`src/rtl/cmp_pkg.sv`:
```
// Shared constants and helpers for the comparator and its result FIFO.
package cmp_pkg;

  // Width of the comparator Out_Bits.
  localparam int CMP_DATA_W = 4;

  // A stored result record is {flag, bits}; the flag sits just above the bits.
  localparam int CMP_FLAG_IDX = CMP_DATA_W;

  // Ceiling log2, usable in constant expressions such as port widths.
  function automatic int clog2(input int n);
    int r;
    r = 0;
    while ((64'd1 << r) < 64'(n)) r = r + 1;
    return r;
  endfunction

endpackage

```
`src/rtl/cmp_result_fifo_sat_counter.sv`:
```
// Saturating up-counter with a synchronous clear that beats the increment.
module sat_counter #(
  parameter int W = 8
) (
  input  logic         CLK,
  input  logic         RST,
  input  logic         CLR,
  input  logic         INC,
  output logic [W-1:0] Q
);

  logic [W-1:0] q_q, q_d;

  // Next count: clear first, otherwise step unless already at all-ones.
  always_comb begin
    q_d = q_q;
    if (CLR)                q_d = '0;
    else if (INC && ~&q_q)  q_d = q_q + W'(1);
  end

  // Count register.
  always_ff @(posedge CLK or posedge RST) begin
    if (RST) q_q <= '0;
    else     q_q <= q_d;
  end

  assign Q = q_q;

endmodule

```
`src/rtl/cmp_result_fifo.sv`:
```
// Result FIFO behind the comparator: buffers {flag, bits} records for a
// slower valid/ready consumer, counts flagged results and dropped results.
module cmp_result_fifo
  import cmp_pkg::*;
#(
  parameter int DATA_W = CMP_DATA_W,
  parameter int DEPTH  = 4,
  parameter int CNT_W  = 8
) (
  input  logic                    CLK,
  input  logic                    RST,
  input  logic                    IN_VALID,
  input  logic [DATA_W-1:0]       IN_BITS,
  input  logic                    IN_FLAG,
  output logic                    IN_READY,
  output logic                    OUT_VALID,
  output logic [DATA_W-1:0]       OUT_BITS,
  output logic                    OUT_FLAG,
  input  logic                    OUT_READY,
  output logic [clog2(DEPTH):0]   LEVEL,
  output logic [CNT_W-1:0]        FLAG_COUNT,
  output logic [CNT_W-1:0]        DROP_COUNT,
  output logic                    OVERFLOW,
  input  logic                    CLR
);

  localparam int AW       = clog2(DEPTH);
  localparam int PW       = AW + 1;
  localparam int FLAG_IDX = DATA_W;

  logic [DEPTH-1:0][DATA_W:0] mem_q;
  logic [PW-1:0]              wr_ptr_q, wr_ptr_d;
  logic [PW-1:0]              rd_ptr_q, rd_ptr_d;
  logic [PW-1:0]              level_q;
  logic                       ovf_q, ovf_d;
  logic                       full, empty, push, pop, drop;
  logic [DATA_W:0]            head;

  // Extra pointer MSB separates a full ring from an empty one.
  assign full  = (wr_ptr_q[AW-1:0] == rd_ptr_q[AW-1:0]) && (wr_ptr_q[AW] != rd_ptr_q[AW]);
  assign empty = (wr_ptr_q == rd_ptr_q);

  // Ready comes from registered state only, so a pop never frees a slot for
  // a push in the same cycle; input arriving while full is dropped.
  assign push = IN_VALID && !full;
  assign pop  = !empty && OUT_READY;
  assign drop = IN_VALID && full;

  // Pointer advance.
  always_comb begin
    wr_ptr_d = wr_ptr_q;
    rd_ptr_d = rd_ptr_q;
    if (push) wr_ptr_d = wr_ptr_q + PW'(1);
    if (pop)  rd_ptr_d = rd_ptr_q + PW'(1);
  end

  // Sticky overflow, cleared by CLR with priority over a new drop.
  always_comb begin
    ovf_d = ovf_q;
    if (CLR)       ovf_d = 1'b0;
    else if (drop) ovf_d = 1'b1;
  end

  // Pointers, occupancy and overflow flag.
  always_ff @(posedge CLK or posedge RST) begin
    if (RST) begin
      wr_ptr_q <= '0;
      rd_ptr_q <= '0;
      level_q  <= '0;
      ovf_q    <= 1'b0;
    end else begin
      wr_ptr_q <= wr_ptr_d;
      rd_ptr_q <= rd_ptr_d;
      level_q  <= wr_ptr_d - rd_ptr_d;
      ovf_q    <= ovf_d;
    end
  end

  // Storage; cleared on reset so the head reads zero after reset.
  always_ff @(posedge CLK or posedge RST) begin
    if (RST) begin
      for (int i = 0; i < DEPTH; i++) mem_q[i] <= '0;
    end else if (push) begin
      mem_q[wr_ptr_q[AW-1:0]] <= {IN_FLAG, IN_BITS};
    end
  end

  assign head      = mem_q[rd_ptr_q[AW-1:0]];
  assign OUT_BITS  = head[DATA_W-1:0];
  assign OUT_FLAG  = head[FLAG_IDX];
  assign OUT_VALID = !empty;
  assign IN_READY  = !full;
  assign LEVEL     = level_q;
  assign OVERFLOW  = ovf_q;

  sat_counter #(.W(CNT_W)) u_flag_cnt (
    .CLK (CLK),
    .RST (RST),
    .CLR (CLR),
    .INC (push && IN_FLAG),
    .Q   (FLAG_COUNT)
  );

  sat_counter #(.W(CNT_W)) u_drop_cnt (
    .CLK (CLK),
    .RST (RST),
    .CLR (CLR),
    .INC (drop),
    .Q   (DROP_COUNT)
  );

endmodule

```
`config.mk`:
```
export PLATFORM = ihp-sg13g2
export DESIGN_NAME = cmp_result_fifo
export DESIGN_NICKNAME = d
export VERILOG_FILES = /design/src/rtl/cmp_pkg.sv /design/src/rtl/cmp_result_fifo_sat_counter.sv /design/src/rtl/cmp_result_fifo.sv
export SDC_FILE = /design/constraint.sdc
export NUM_CORES = 1
export LEC_CHECK = 0
export ABC_AREA = 1
export BUFFER_PORTS_ARGS = -buffer_cell sg13g2_buf_2
export CELL_PAD_IN_SITES_DETAIL_PLACEMENT = 1
export CELL_PAD_IN_SITES_GLOBAL_PLACEMENT = 1
export CORE_UTILIZATION = 44
export CTS_CLUSTER_DIAMETER = 80
export DETAILED_ROUTE_END_ITERATION = 8
export GPL_TIMING_DRIVEN = 0
export HOLD_SLACK_MARGIN = 0.03
export PLACE_DENSITY_LB_ADDON = 0.1
export RECOVER_POWER = 100
export SLEW_MARGIN = 5
export SYNTH_ARGS = -nofsm -noshare
export SYNTH_HDL_FRONTEND = slang
export SYNTH_SLANG_ARGS = --single-unit
```
`constraint.sdc`:
```
create_clock -name CLK -period 1.8 [get_ports CLK]
set_input_delay 0.36 -clock CLK [delete_from_list [all_inputs] [get_ports CLK]]
set_output_delay 0.36 -clock CLK [all_outputs]
set_load 0.02 [all_outputs]
```
`ihp-sg13g2_excerpts/config.mk`:
```
# Some lines of ihp-sg13g2/config.mk
# The design's config.mk overrides what is set with ?=.
export DONT_USE_CELLS += \
sg13g2_lgcp_1 \
sg13g2_sighold \
sg13g2_slgcp_1 \
sg13g2_dfrbp_2
export IO_PLACER_V ?= Metal2
export IO_PLACER_H ?= Metal3
export MIN_ROUTING_LAYER    ?= Metal2
export MAX_ROUTING_LAYER    ?= Metal5
```
`ihp-sg13g2_excerpts/tech.lef`:
```
# Some lines of ihp-sg13g2/lef/sg13g2_tech.lef
LAYER Metal1
  TYPE ROUTING ;
  DIRECTION HORIZONTAL ;
  PITCH 0.42 ;
  WIDTH 0.16 ;
END Metal1
LAYER Metal2
  TYPE ROUTING ;
  DIRECTION VERTICAL ;
  PITCH 0.48 ;
  WIDTH 0.20 ;
END Metal2
LAYER Metal3
  TYPE ROUTING ;
  DIRECTION HORIZONTAL ;
  PITCH 0.42 ;
  WIDTH 0.20 ;
END Metal3
LAYER Metal4
  TYPE ROUTING ;
  DIRECTION VERTICAL ;
  PITCH 0.48 ;
  WIDTH 0.20 ;
END Metal4
LAYER Metal5
  TYPE ROUTING ;
  DIRECTION HORIZONTAL ;
  PITCH 0.42 ;
  WIDTH 0.20 ;
END Metal5
# Some lines of ihp-sg13g2/lef/sg13g2_stdcell.lef
SITE CoreSite
  CLASS CORE ;
  SIZE 0.48 BY 3.78 ;
END CoreSite
```
`ihp-sg13g2_excerpts/setRC.tcl`:
```
# Some lines of ihp-sg13g2/setRC.tcl
# Resistance in kohm and capacitance in pF, per um of wire. Final timing uses extracted values instead.
set_layer_rc -layer Metal2 -resistance 2.53519E-03 -capacitance 1.69121E-04
set_layer_rc -layer Metal3 -resistance 1.54329E-03 -capacitance 1.82832E-04
set_layer_rc -layer Metal4 -resistance 6.31424E-04 -capacitance 1.66454E-04
set_layer_rc -layer Metal5 -resistance 6.84051E-04 -capacitance 8.57431E-05
set_wire_rc -signal -resistance 2.07259E-03 -capacitance 1.73072E-04
set_wire_rc -clock -resistance 2.48603E-03 -capacitance 1.44812E-04
```
`ihp-sg13g2_excerpts/cells.lib`:
```
/* An excerpt, not the whole library; the values are those that the flow read. It holds, for a
   selection of cell families, the type with the most total area after synthesis of the first run.
   Some cells of the worst setup path after layout of the first run are included. Delay tables are
   given for some arcs of that path, cut to the rows and columns near its slews and loads. Of an
   arc's conditions, only those that set its delay on the path are kept. The other tables are
   samples, cut to their first index points. Other cells, attributes and tables are omitted. */
/* ihp-sg13g2/lib/sg13g2_stdcell_typ_1p20V_25C.lib */
library (sg13g2_stdcell_typ_1p20V_25C) {
  delay_model : table_lookup;
  capacitive_load_unit (1,pf);
  leakage_power_unit : "1pW";
  time_unit : "1ns";
  voltage_unit : "1V";
  input_threshold_pct_fall : 50;
  input_threshold_pct_rise : 50;
  nom_temperature : 25;
  nom_voltage : 1.2;
  output_threshold_pct_fall : 50;
  output_threshold_pct_rise : 50;
  slew_lower_threshold_pct_fall : 20;
  slew_lower_threshold_pct_rise : 20;
  slew_upper_threshold_pct_fall : 80;
  slew_upper_threshold_pct_rise : 80;
  operating_conditions (sg13g2_stdcell_typ_1p20V_25C) {
    process : 1;
    temperature : 25;
    voltage : 1.2;
  }
  lu_table_template (TIMING_DELAY_7x7ds1) {
    variable_1 : input_net_transition;
    variable_2 : total_output_net_capacitance;
  }
  power_lut_template (passive_POWER_7x1ds1) {
    variable_1 : input_transition_time;
  }
  cell (sg13g2_a22oi_1) {
    area : 10.8486;
    pin (Y) {
      direction : "output";
      function : "!((A1*A2)+(B1*B2))";
      timing () {
        related_pin : "A1";
        timing_sense : negative_unate;
        timing_type : combinational;
        when : "(A2 * B1)";
        cell_fall (TIMING_DELAY_7x7ds1) {
          index_1 ("0.174, 0.3294");
          index_2 ("0.001, 0.0234");
          values ( \
            "0.0964667, 0.219119", \
            "0.125164, 0.278817" \
          );
        }
      }
    }
    pin (A1) {
      direction : "input";
      capacitance : 0.00310361;
    }
    pin (A2) {
      direction : "input";
      capacitance : 0.00309569;
    }
    pin (B1) {
      direction : "input";
      capacitance : 0.00303787;
    }
    pin (B2) {
      direction : "input";
      capacitance : 0.00301539;
    }
  }
  cell (sg13g2_buf_1) {
    area : 7.2576;
    pin (X) {
      direction : "output";
      function : "A";
      timing () {
        related_pin : "A";
        timing_sense : positive_unate;
        timing_type : combinational;
        cell_rise (TIMING_DELAY_7x7ds1) {
          index_1 ("0.0186, 0.0966, 0.174, 0.3294");
          index_2 ("0.001, 0.0234");
          values ( \
            "0.0497009, 0.115315", \
            "0.0829743, 0.149228", \
            "0.103788, 0.170779", \
            "0.132908, 0.202704" \
          );
        }
      }
    }
    pin (A) {
      direction : "input";
      capacitance : 0.00226339;
    }
  }
  cell (sg13g2_dfrbpq_1) {
    area : 48.9888;
    cell_leakage_power : 510.516;
    pin (Q) {
      direction : "output";
      function : "IQ";
    }
    pin (CLK) {
      direction : "input";
      capacitance : 0.00276968;
      internal_power () {
        rise_power (passive_POWER_7x1ds1) {
          index_1 ("0.0186, 0.0966, 0.174");
          values ( \
            "0.0110468, 0.0106605, 0.0106869" \
          );
        }
      }
    }
    pin (D) {
      direction : "input";
      capacitance : 0.00141962;
    }
    pin (RESET_B) {
      direction : "input";
      capacitance : 0.00508666;
    }
    ff (IQ,IQN) {
      clear : "RESET_B'";
      clocked_on : "CLK";
      next_state : "D";
    }
  }
  cell (sg13g2_nand2_1) {
    area : 7.2576;
    cell_leakage_power : 81.2456;
    pin (Y) {
      direction : "output";
      function : "!(A*B)";
    }
    pin (A) {
      direction : "input";
      capacitance : 0.00288593;
    }
    pin (B) {
      direction : "input";
      capacitance : 0.00297812;
    }
  }
  cell (sg13g2_nor2_1) {
    area : 7.2576;
    cell_leakage_power : 82.9235;
    pin (Y) {
      direction : "output";
      function : "!(A+B)";
      timing () {
        related_pin : "A";
        timing_sense : negative_unate;
        timing_type : combinational;
        cell_rise (TIMING_DELAY_7x7ds1) {
          index_1 ("0.0186, 0.0966, 0.174");
          index_2 ("0.001, 0.0234, 0.039, 0.0648");
          values ( \
            "0.0419479, 0.172917, 0.262696, 0.410879", \
            "0.0656106, 0.20404, 0.294121, 0.442904", \
            "0.078468, 0.231196, 0.322426, 0.471306" \
          );
        }
      }
    }
    pin (A) {
      direction : "input";
      capacitance : 0.00304068;
    }
    pin (B) {
      direction : "input";
      capacitance : 0.00291906;
    }
  }
  cell (sg13g2_o21ai_1) {
    area : 9.072;
    cell_leakage_power : 126.64;
    pin (Y) {
      direction : "output";
      function : "!((A1+A2)*B1)";
      timing () {
        related_pin : "B1";
        timing_sense : negative_unate;
        timing_type : combinational;
        when : "(!A1 * A2)";
        cell_rise (TIMING_DELAY_7x7ds1) {
          index_1 ("0.0186, 0.0966, 0.174");
          index_2 ("0.001, 0.0234");
          values ( \
            "0.0262113, 0.103863", \
            "0.049992, 0.147256", \
            "0.0625123, 0.18345" \
          );
        }
      }
    }
    pin (A1) {
      direction : "input";
      capacitance : 0.00337155;
    }
    pin (A2) {
      direction : "input";
      capacitance : 0.0033406;
    }
    pin (B1) {
      direction : "input";
      capacitance : 0.00320963;
    }
  }
}
```
# The excerpt's cells in the synthesized netlist of the first run
# synth_cell_usage
cell_type	count	total_area_um2
dfrbpq_1	46	2253.5
o21ai_1	39	353.8
nand2_1	45	326.6
nor2_1	27	196.0
a22oi_1	5	54.2
buf_1	3	21.8
other types (16)	81	754.8
all cells	246	3960.6

# Cell delays on the worst setup path of the routed design of the first run
# Extracted parasitics: loads include the wires, and delays are computed at the effective capacitance, not at the whole load.
# layout_path_start
path_kind	register -> output
launch_clock_arrival_ns	0.2276
# layout_arcs
cell_type	pins	edges	wire_delay_in_ns	input_slew_ns	output_load_pF	arc_delay_ns
dfrbpq_1	CLK -> Q	rise -> fall	0.0000	0.0450	0.0088	0.1860
buf_8	A -> X	fall -> fall	0.0000	0.0358	0.0230	0.0788
buf_1	A -> X	fall -> fall	0.0004	0.0243	0.0436	0.1551
nor2_1	A -> Y	fall -> rise	0.0004	0.1393	0.0302	0.2584
a22oi_1	A1 -> Y	rise -> fall	0.0003	0.2631	0.0042	0.1333
o21ai_1	B1 -> Y	fall -> rise	0.0000	0.0913	0.0068	0.0730
buf_1	A -> X	rise -> rise	0.0001	0.1040	0.0222	0.1477
# layout_capture
arrival_ns	1.2615
t_required_ns	1.4400
slack_ns	0.1785

==> metrics.yaml, run 1 <==
worstSetupStartpointType: "register"
setup_viol: 0
worstPathCellList: "buf_8 -> buf_1 -> nor2_1 -> a22oi_1 -> o21ai_1 -> buf_1"
nNetsFinal: 318
first_iter_violations: 82
drive_gt1_share_pct: 7.79
syn_nets: 256
core_area_sq_um: 8580
cpMaxStageDelayCell: "nor2_1"
initial_utilization_pct: 46.2
synth_cell_types: 22
dominantRegCellSynth: "dfrbpq_1"
nFillCells: 599
clk_pin_slew_ns: 0.04
port_buffers: 36
tap_cells: 0
vdd_drop_max_mv: 4.21
antenna_found_initial: 0
worst_slew_pin_slew_ns: 0.263
skew_ns: 0.00587
netlist_instances: 246
die-area_sq_um: 16900
yosysTopAreaCell: "dfrbpq_1"
holdCritPathClass: "reg2reg"
fmax_mhz: 617
drtAntennaViolNets: 0
ys_ff_latch: 46
slowest_delay_ns: 0.26
crit_buf_inv: 3
track_usage_pct: 6.10
cpLargestDelayFamily: "buffers and inverters"
grt_pass1_vias: 1875
die_w_um: 130
cpMostUsedCell: "buf_1"
ys_seq_area_share_pct: 56.9
synthesis.area_sq_um: 3960
vias: 1781
drv_cap: 0
grt_pass1_wl_um: 11500
routabilityCongestion: 0.489
synthTopCellsByArea: "dfrbpq_1 57%, o21ai_1 8.9%, nand2_1 8.2%"
synthToLayoutAreaGrowth_pct: 13.2
row_count: 24
p_per_area_nw_per_um2: 779
die_y_um: 130
wl_metal2_um: 3910
wire_per_inst_um: 23.8
ys.warnings.count: 1
clock-sinks: 46
cts_buffer_depth: 2
drv_fanout: 0
critical_path_class: "reg2out"
dp_hpwl_um: 5570
grt_max_degree: 9
max-slew-margin-rel_pct: 89.5
clockRootBuffer: "buf_4"
multi_input_area_sq_um: 1500
n_antenna_cell: 0
fin_crit_ns: 1.62
min_period_over_period_pct: 90.1
clk_latency_ns: 0.23
cts_tree: "done"
io_pins: 37
drt-pass1-iter-count: 4
status: "complete, no violations"
finalMaxSlewViolations: 0
syn_avg_cell_area_sq_um: 16.1
metal3_wirelength_um: 3320
via_per_inst: 5.78
worstPathRequired_ns: 1.44
wirelength_um: 7330
ff_latch_area_sq_um: 2250
critical_path_arrival_ns: 1.26
grt_overflow: 0
wl_metal4_um: 97
p_leak_nw: 244
htreeDepth: 3
drc_errors: 0
timing.hold.ws_ns: 0.294
setup.worst_path.end_class: "output port"
hold_viol_final: 0
worst-path-max-fanout: 8
synth_top_area_share_pct: 56.9
finalSetupTns_ns: 0
cts_made_buffers: 9
-- stage by stage --
step / instance area, sq um / cells / total power [mW] / utilization, % / worst slack (ns)
2_1_floorplan: 3960 / 246 / 2.76 / - / 0.429
3_3_place_gp: 4290 / 282 / 3.09 / 50.0 / 0.0256
3_5_place_dp: 4390 / 296 / 3.14 / 51.2 / 0.165
4_1_cts: 4530 / 307 / 3.55 / 52.8 / 0.127
5_1_grt: 4490 / 308 / 3.71 / 52.3 / -0.00415
6_report: 4490 / 308 / 3.49 / 52.3 / 0.179
-- tightest hold or removal path, stage by stage, from the launching register on --
cell      delay, ns
dfrbpq_1       0.18
nand2_1        0.04
o21ai_1        0.04
-- state kept, by name, indices dropped and copies added (netlist names) --
| register | count |
|---|---|
| LEVEL | 3 |
| OVERFLOW | 1 |
| mem_q | 20 |
| rd_ptr_q | 3 |
| u_drop_cnt.Q | 8 |
| u_flag_cnt.Q | 8 |
| wr_ptr_q | 3 |
-- metal layers --
metal	share of wire, %	global-route usage [%]	vias up
Metal1	-	-	965
Metal4	1.3	0	0
Metal2	53	15.4	803
Metal3	45	9.69	13
Metal5	0	0	-
-- layout by cell type, fill, tap and decap left out, types with 2 or more instances in the layout --
master / Yosys / final
nand3_1: 10 / 10
xor2_1: 2 / 2
nor2_1: 27 / 28
buf_2: 0 / 9
buf_1: 3 / 44
buf_4: 0 / 10
xnor2_1: 10 / 10
dfrbpq_1: 46 / 46
nor3_2: 2 / 2
a21oi_1: 10 / 10
a22oi_1: 5 / 5
o21ai_1: 39 / 39
nand2_1: 45 / 46
nor3_1: 5 / 5
nor2b_1: 2 / 3
inv_1: 27 / 29
nand4_1: 4 / 4
-- path summary, 6_finish.rpt --
path	start	to	slack [ns]	cells after the start
hold / removal	mem_q[8]	mem_q[8]	0.29	2
hold reg to reg	mem_q[8]	mem_q[8]	0.29	2
setup reg to reg	rd_ptr_q[0]	u_drop_cnt.Q[2]	0.20	10
max in group asynchronous	RST	mem_q[0]	0.79	5
setup / recovery	rd_ptr_q[0]	OUT_FLAG	0.18	6
min in group asynchronous	RST	mem_q[9]	0.45	3
-- repair_timing --
item / in CTS / in global routing
hold buffers: 0 / 0
setup buffers: 0 / 1
endpoints found under the hold margin: 0 / 0
resized for setup: 0 / 0
setup endpoints to repair: 0 / 4
-- synthesized netlist by cell type, types with 2 or more instances --
cell type,instances
dfrbpq_1,46
nand2_1,45
o21ai_1,39
inv_1,27
nor2_1,27
a21oi_1,10
nand3_1,10
xnor2_1,10
a22oi_1,5
nor3_1,5
nand4_1,4
buf_1,3
nor2_2,2
nor2b_1,2
nor2b_2,2
nor3_2,2
xor2_1,2
-- cells by family (layout without fill, tap and decap cells) --
| group | Yosys count | in the layout | synth area share (%) |
|---|---|---|---|
| AO/OA/AOI/OAI | 54 | 54 | 12.6 |
| AND/OR/NAND/NOR | 103 | 103 | 21.3 |
| XOR/XNOR | 12 | 12 | 4.40 |
| buffers and inverters | 31 | 93 | 4.86 |
| flip-flops | 46 | 46 | 56.9 |
-- report_power, final --
group | switching, mW | total [mW] | internal [mW]
Clock | 0.223 | 0.411 | 0.187
Sequential | 0.126 | 1.98 | 1.85
Combinational | 0.697 | 1.10 | 0.406
Total | 1.05 | 3.49 | 2.45
-- area by class of cell --
cell class              instances  area share [%]
multi-input cells             169            33.5
clock inverters                 2           0.243
plain buffers                   4            1.01
flip-flops and latches         46            50.2
clock buffers                   9            2.91
inverters                      27            3.28
repair buffers                 51            8.78
Note: power is estimated with default switching activity, not from simulation.
==> run 2, diff against run 1 <==
ABC_AREA = default   (was 1)
CORE_ASPECT_RATIO = 0.5   (was default)
CORE_UTILIZATION = 47   (was 44)
==> run 2 against run 1 <==
Effect of this change: sequential share of layout area shrank 1.5 points; clock power grew 1%; critical path type is now reg2reg; fmax shrank 2.5%; sequential power is essentially flat; worst hold slack lost 0.0080 ns; cell count shrank 16%; global-route usage grew 0.24 points; final area grew 3.1%; combinational power grew 22%; largest cell class unchanged; critical path depth grew 6; first-iteration DRC count shrank 6.1%; total power grew 7.7%.
==> metrics.yaml, run 2 <==
status: "complete, no violations"  # unchanged
drv_fanout: 0  # unchanged
synthXorXnorAreaFrac_pct: 8.13  # was 4.40%
drc_errors: 0  # unchanged
grt_pass1_vias: 1799  # was 1,875
first_iter_violations: 77  # was 82
ys.warnings.count: 1  # unchanged
critical_path_class: "reg2reg"  # was reg2out
clk_latency_ns: 0.23  # about the same
setup.worst_path.end_class: "register"  # was output port
synth-compound-area-share_pct: 3.40  # was 12.6%
grt_max_degree: 9  # unchanged
pre_cts_slack_ns: -0.0246  # was 0.165 ns
holdCritPathClass: "reg2reg"  # unchanged
largest_register: "mem_q"  # unchanged
worst-path-max-fanout: 8  # unchanged
cp-startpoint: "wr_ptr_q[0]"  # was rd_ptr_q[0]
synthSimpleGateAreaFrac_pct: 16.0  # was 21.3%
setup_viol: 0  # unchanged
io_pins: 37  # unchanged
drive_gt1_share_pct: 9.23  # was 7.79%
vdd_drop_max_mv: 5.85  # was 4.21 mV
min-delay-start: "OVERFLOW"  # was mem_q[8]
nNetsFinal: 270  # was 318
vias: 1627  # was 1,781
place_inst: 247  # was 296
clock-sinks: 46  # unchanged
row_count: 17  # was 24
synth_cell_types: 31  # was 22
fmax_mhz: 601  # was 617 MHz
finalSetupTns_ns: 0  # unchanged
routabilityCongestion: 0.483  # was 0.489
clk_pin_slew_ns: 0.05  # was 0.04 ns
r2r_start: "wr_ptr_q[0]"  # was rd_ptr_q[0]
syn_nets: 209  # was 256
n_antenna_cell: 0  # unchanged
cts_tree: "done"  # unchanged
layout_commonest_cell: "buf_1"
rsz0062_at_grt: "no"
antenna_found_initial: 0  # unchanged
grt_pass1_wl_um: 12100  # was 11,500 um
cts_made_buffers: 9  # unchanged
port_buffers: 34  # was 36
synthesis.area_sq_um: 4110  # was 3960 sq um
stdcell_count: 260  # was 308
fin_crit_ns: 1.66  # was 1.62 ns
p_per_area_nw_per_um2: 813  # was 779 nW/um^2
synth_comb_area_leader: "simple AND/OR/NAND/NOR gates"  # unchanged
drt-pass1-iter-count: 4  # unchanged
final_cell_mix: "48 x buf_1, 46 x dfrbpq_1, 22 x nor2_1"  # was 46 x dfrbpq_1, 46 x nand2_1, 44 x buf_1
wirelength_um: 7360  # was 7330 um
synth_commonest_cells: "46 x dfrbpq_1, 22 x nor2_1, 19 x mux2_1, 13 x nand2_1, 13 x xnor2_1"  # was 46 x dfrbpq_1, 45 x nand2_1, 39 x o21ai_1, 27 x inv_1, 27 x nor2_1
via_per_inst: 6.26  # was 5.78
core_area_sq_um: 8450  # was 8580 sq um
wire_per_inst_um: 28.3  # was 23.8 um
worstSetupStartpointType: "register"  # unchanged
yosys.cell_count.top_type: "dfrbpq_1"  # unchanged
track_usage_pct: 6.34  # was 6.10%
grt_overflow: 0  # unchanged
finalMaxSlewViolations: 0  # unchanged
htreeDepth: 3  # unchanged
dp_hpwl_um: 5550  # was 5570 um
synthTopCellsByArea: "dfrbpq_1 55%, mux2_1 8.4%, mux4_1 4.6%"  # was dfrbpq_1 57%, o21ai_1 8.9%, nand2_1 8.2%
initial_utilization_pct: 48.6  # was 46.2%
ys_seq_area_share_pct: 54.9  # was 56.9%
drtAntennaViolNets: 0  # unchanged
die-area_sq_um: 16900  # about the same
tap_cells: 0  # unchanged
skew_ns: 0.00582  # was 0.00587 ns
p_leak_nw: 240  # was 244 nW
stdcell_area_sq_um: 4620  # was 4490 sq um
yosysTopAreaCell: "dfrbpq_1"  # unchanged
synthToLayoutAreaGrowth_pct: 12.5  # was 13.2%
largest_reg_flops: 20  # unchanged
timing.hold.ws_ns: 0.286  # was 0.294 ns
netlist_instances: 199  # was 246
worst_slew_pin_slew_ns: 0.312  # was 0.263 ns
max-slew-margin-rel_pct: 87.5  # was 89.5%
dominantRegCellSynth: "dfrbpq_1"  # unchanged
clockRootBuffer: "buf_4"  # unchanged
worstPathRequired_ns: 1.91  # was 1.44 ns
setup_slack_ns: 0.137  # was 0.179 ns
min_period_over_period_pct: 92.4  # was 90.1%
synth_top_area_share_pct: 54.9  # was 56.9%
cts_buffer_depth: 2  # unchanged
die_w_um: 167  # was 130 um
die_y_um: 101  # was 130 um
drv_cap: 0  # unchanged
ys_ff_latch: 46  # unchanged
hold_viol_final: 0  # unchanged
cts_hold_buf: 0  # unchanged
postPlaceCellArea_sq_um: 4520  # was 4390 sq um
syn_avg_cell_area_sq_um: 20.6  # was 16.1 sq um
synth.area.mux_share_pct: 13.0  # was 0%
critical_path_arrival_ns: 1.77  # was 1.26 ns
==> run 2: cell types whose count changed in the layout (fill, tap and decap cells not counted), moves of 5 or more <==
cell      delta
mux2_1      +19
o21ai_1     -34
inv_1       -20
mux4_1       +5
nor2_1       -6
a22oi_1      -5
nand2b_1     +5
nand2_1     -33
xor2_1       +8
nand3_1      -5
nand4_1      +5
==> run 2: report_power, final <==
part / internal [mW] / switching, mW
Combinational: 0.663 / 0.677
Sequential: 1.88 / 0.122
Clock: 0.187 / 0.227
Total: 2.73 / 1.03
==> run 2: cell type report <==
type | instances | area, sq um
fill | 539 | 3830
clock inverter | 2 | 10.9
buffer | 11 | 127
sequential | 46 | 2250
inverter | 8 | 56.2
clock buffer | 9 | 131
timing repair buffer | 50 | 379
multi-input combinational | 134 | 1670
==> run 2: worst paths after layout <==
check,to,slack [ns],depth (start not counted)
worst max-delay path,LEVEL[2],0.14,12
worst min-delay path,OVERFLOW,0.29,2
worst max register to register,LEVEL[2],0.14,12
worst min register to register,OVERFLOW,0.29,2
max in group asynchronous,wr_ptr_q[1],0.99,4
min in group asynchronous,rd_ptr_q[0],0.49,3
==> run 2: per-stage QoR <==
| stage | util (%) | power (mW) |
|---|---|---|
| 3_3_place_gp | 52.3 | 3.33 |
| 2_1_floorplan | - | 3.01 |
| 5_1_grt | 54.7 | 3.97 |
| 4_1_cts | 55.2 | 3.82 |
| 6_report | 54.7 | 3.76 |
| 3_5_place_dp | 53.5 | 3.40 |
==> run 2: layer usage <==
| metal | wire length [um] | global-route usage (%) |
|---|---|---|
| Metal2 | 3880 | 15.5 |
| Metal3 | 3380 | 10.3 |
| Metal4 | 101 | 0.162 |
| Metal5 | 0 | 0 |
==> run 2: kinds of logic (layout without fill, tap and decap cells) <==
| logic type | Yosys count | in the layout |
|---|---|---|
| xor gates and xnor gates | 23 | 23 |
| DFF | 46 | 46 |
| buffers and inverters | 19 | 80 |
| and+or+nand+nor | 73 | 73 |
| AOI/OAI and AO/OA | 14 | 14 |
| muxes | 24 | 24 |
==> run 2: worst max-delay path, stage by stage, from the launching register on <==
cell and delay [ns]:
dfrbpq_1 0.18, buf_4 0.08, buf_2 0.12, xnor2_1 0.17
and3_1 0.17, buf_4 0.13, inv_8 0.03, nand3b_1 0.04
buf_1 0.09, buf_2 0.15, a21oi_1 0.11, o21ai_1 0.14
xor2_1 0.13
==> run 2: what timing repair did <==
item | 4_1_cts | 5_1_grt
pin swaps | 1 | 1
setup buffers | 0 | 2
endpoints found under the setup margin | 1 | 1
gates resized for setup | 1 | 1
gates cloned | 0 | 0
==> run 3, diff against run 2 <==
CORE_UTILIZATION = 42   (was 47)
clock period = 1.4 ns   (was 1.8 ns; I/O delays follow)
==> run 3 against run 2 <==
Effect of this change: cell count is 6.5% higher; non-clock buffer count rose by 17; highest routed layer unchanged; via count rose by 0.68%; sequential power rose by 29%; largest cell class unchanged; critical endpoint unchanged; global-route usage fell by 0.20 points; utilization down 1.6 points; sequential share of layout area is 3.9 points lower.
==> metrics.yaml, run 3 (same netlist as run 2, synthesis figures left out) <==
stdcell_area_sq_um: 5030  # was 4620 sq um
clock-sinks: 46  # unchanged
synthToLayoutAreaGrowth_pct: 22.4  # was 12.5%
grt_pass1_vias: 1939  # was 1,799
worstSetupStartpointType: "register"  # unchanged
antenna_found_initial: 0  # unchanged
postPlaceCellArea_sq_um: 4520  # unchanged
final_cell_mix: "48 x buf_1, 44 x dfrbpq_1, 21 x nor2_1"  # was 48 x buf_1, 46 x dfrbpq_1, 22 x nor2_1
min_period_over_period_pct: 96.7  # was 92.4%
drtAntennaViolNets: 0  # unchanged
worst-path-max-fanout: 8  # unchanged
cts_made_buffers: 9  # unchanged
layout_commonest_cell: "buf_1"  # unchanged
nNetsFinal: 287  # was 270
critical_path_arrival_ns: 1.40  # was 1.77 ns
status: "complete, no violations"  # unchanged
via_per_inst: 5.91  # was 6.26
track_usage_pct: 6.14  # was 6.34%
cts_hold_buf: 0  # unchanged
routabilityCongestion: 0.499  # was 0.483
wirelength_um: 7860  # was 7360 um
p_leak_nw: 286  # was 240 nW
die_w_um: 175  # was 167 um
row_count: 18  # was 17
grt_pass1_wl_um: 12600  # was 12,100 um
dp_hpwl_um: 5620  # was 5550 um
clockRootBuffer: "buf_8"  # was buf_4
drv_cap: 0  # unchanged
holdCritPathClass: "reg2reg"  # unchanged
hold_viol_final: 0  # unchanged
fin_crit_ns: 1.35  # was 1.66 ns
die_y_um: 105  # was 101 um
io_pins: 37  # unchanged
clk_latency_ns: 0.18  # was 0.23 ns
vias: 1638  # was 1,627
critical_path_class: "reg2reg"  # unchanged
n_antenna_cell: 0  # unchanged
initial_utilization_pct: 43.4  # was 48.6%
setup_viol: 0  # unchanged
htreeDepth: 3  # unchanged
cts_buffer_depth: 2  # unchanged
drive_gt1_share_pct: 16.6  # was 9.23%
port_buffers: 34  # unchanged
skew_ns: 0.00267  # was 0.00582 ns
worstPathRequired_ns: 1.45  # was 1.91 ns
rsz0062_at_grt: "yes"  # was no
drc_errors: 0  # unchanged
fmax_mhz: 738  # was 601 MHz
core_area_sq_um: 9470  # was 8450 sq um
grt_overflow: 0  # unchanged
grt_max_degree: 9  # unchanged
tap_cells: 0  # unchanged
clk_pin_slew_ns: 0.03  # was 0.05 ns
setup.worst_path.end_class: "register"  # unchanged
first_iter_violations: 44  # was 77
place_inst: 247  # unchanged
p_per_area_nw_per_um2: 1100  # was 813 nW/um^2
die-area_sq_um: 18300  # was 16,900 sq um
wire_per_inst_um: 28.4  # was 28.3 um
drv_fanout: 0  # unchanged
worst_slew_pin_slew_ns: 0.260  # was 0.312 ns
stdcell_count: 277  # was 260
finalMaxSlewViolations: 0  # unchanged
max-slew-margin-rel_pct: 89.6  # was 87.5%
largest_reg_flops: 20  # unchanged
vdd_drop_max_mv: 13.8  # was 5.85 mV
cts_tree: "done"  # unchanged
drt-pass1-iter-count: 4  # unchanged
largest_register: "mem_q"  # unchanged
-- run 3: cell count changes in the layout (fill, tap and decap cells not counted) --
cell      delta
buf_8       +17
a21oi_2      +1
buf_2        +8
nor2_2       +1
buf_4        -9
buf_16       +1
nor2_1       -1
nand2_2      +1
dfrbpq_2     +2
a21oi_1      -1
dfrbpq_1     -2
nand2_1      -1
-- run 3: layout make-up --
type | count | area, sq um
clock buffer | 9 | 212
fill | 605 | 4440
timing repair buffer | 68 | 650
buffer | 10 | 163
multi-input combinational | 134 | 1680
sequential | 46 | 2260
clock inverter | 2 | 10.9
inverter | 8 | 56.2
-- run 3: what timing repair did --
item / CTS / global route
pin swaps: 8 / 11
resized for setup: 16 / 10
setup buffers: 12 / 11
endpoints found under the setup margin: 37 / 19
-- run 3: final timing paths --
| path | start | end | slack, ns | depth (start not counted) |
|---|---|---|---|---|
| hold reg to reg | OVERFLOW | OVERFLOW | 0.28 | 2 |
| hold / removal | OVERFLOW | OVERFLOW | 0.28 | 2 |
| setup reg to reg | wr_ptr_q[0] | LEVEL[2] | 0.05 | 11 |
| max in group asynchronous | RST | u_drop_cnt.Q[6] | 0.59 | 4 |
| setup / recovery | wr_ptr_q[0] | LEVEL[2] | 0.05 | 11 |
| min in group asynchronous | RST | rd_ptr_q[0] | 0.45 | 3 |
-- run 3: per-layer routing --
metal   GRT usage (%)  routed length (um)
Metal3           10.1                3610
Metal5              0                   0
Metal2           15.0                4180
Metal4          0.155                  76
-- run 3: critical path: stages, from the launching register on --
cell	delay, ns
dfrbpq_1	0.18
buf_8	0.08
buf_16	0.07
xnor2_1	0.10
and3_1	0.10
buf_8	0.09
inv_8	0.03
and3_1	0.12
buf_8	0.08
xor2_1	0.12
xor2_1	0.13
xor2_1	0.11
-- run 3: where the power goes --
| part | switching (mW) | internal [mW] |
|---|---|---|
| Sequential | 0.163 | 2.44 |
| Clock | 0.334 | 0.476 |
| Combinational | 0.974 | 1.16 |
-- run 3: through the flow --
| step | total power, mW | worst slack, ns | hold WS (ns) | util, % | setup TNS (ns) |
|---|---|---|---|---|---|
| floorplan | 3.87 | 0.0882 | 0.262 | - | 0 |
| global placement | 4.30 | -0.286 | 0.274 | 46.6 | -13.01 |
| detailed placement | 4.38 | -0.452 | 0.274 | 47.7 | -5.45 |
| CTS | 5.48 | 0.00348 | 0.282 | 52.1 | 0 |
| global route | 5.85 | -0.0567 | 0.311 | 53.1 | -0.0903 |
| finish | 5.54 | 0.0457 | 0.279 | 53.1 | 0 |
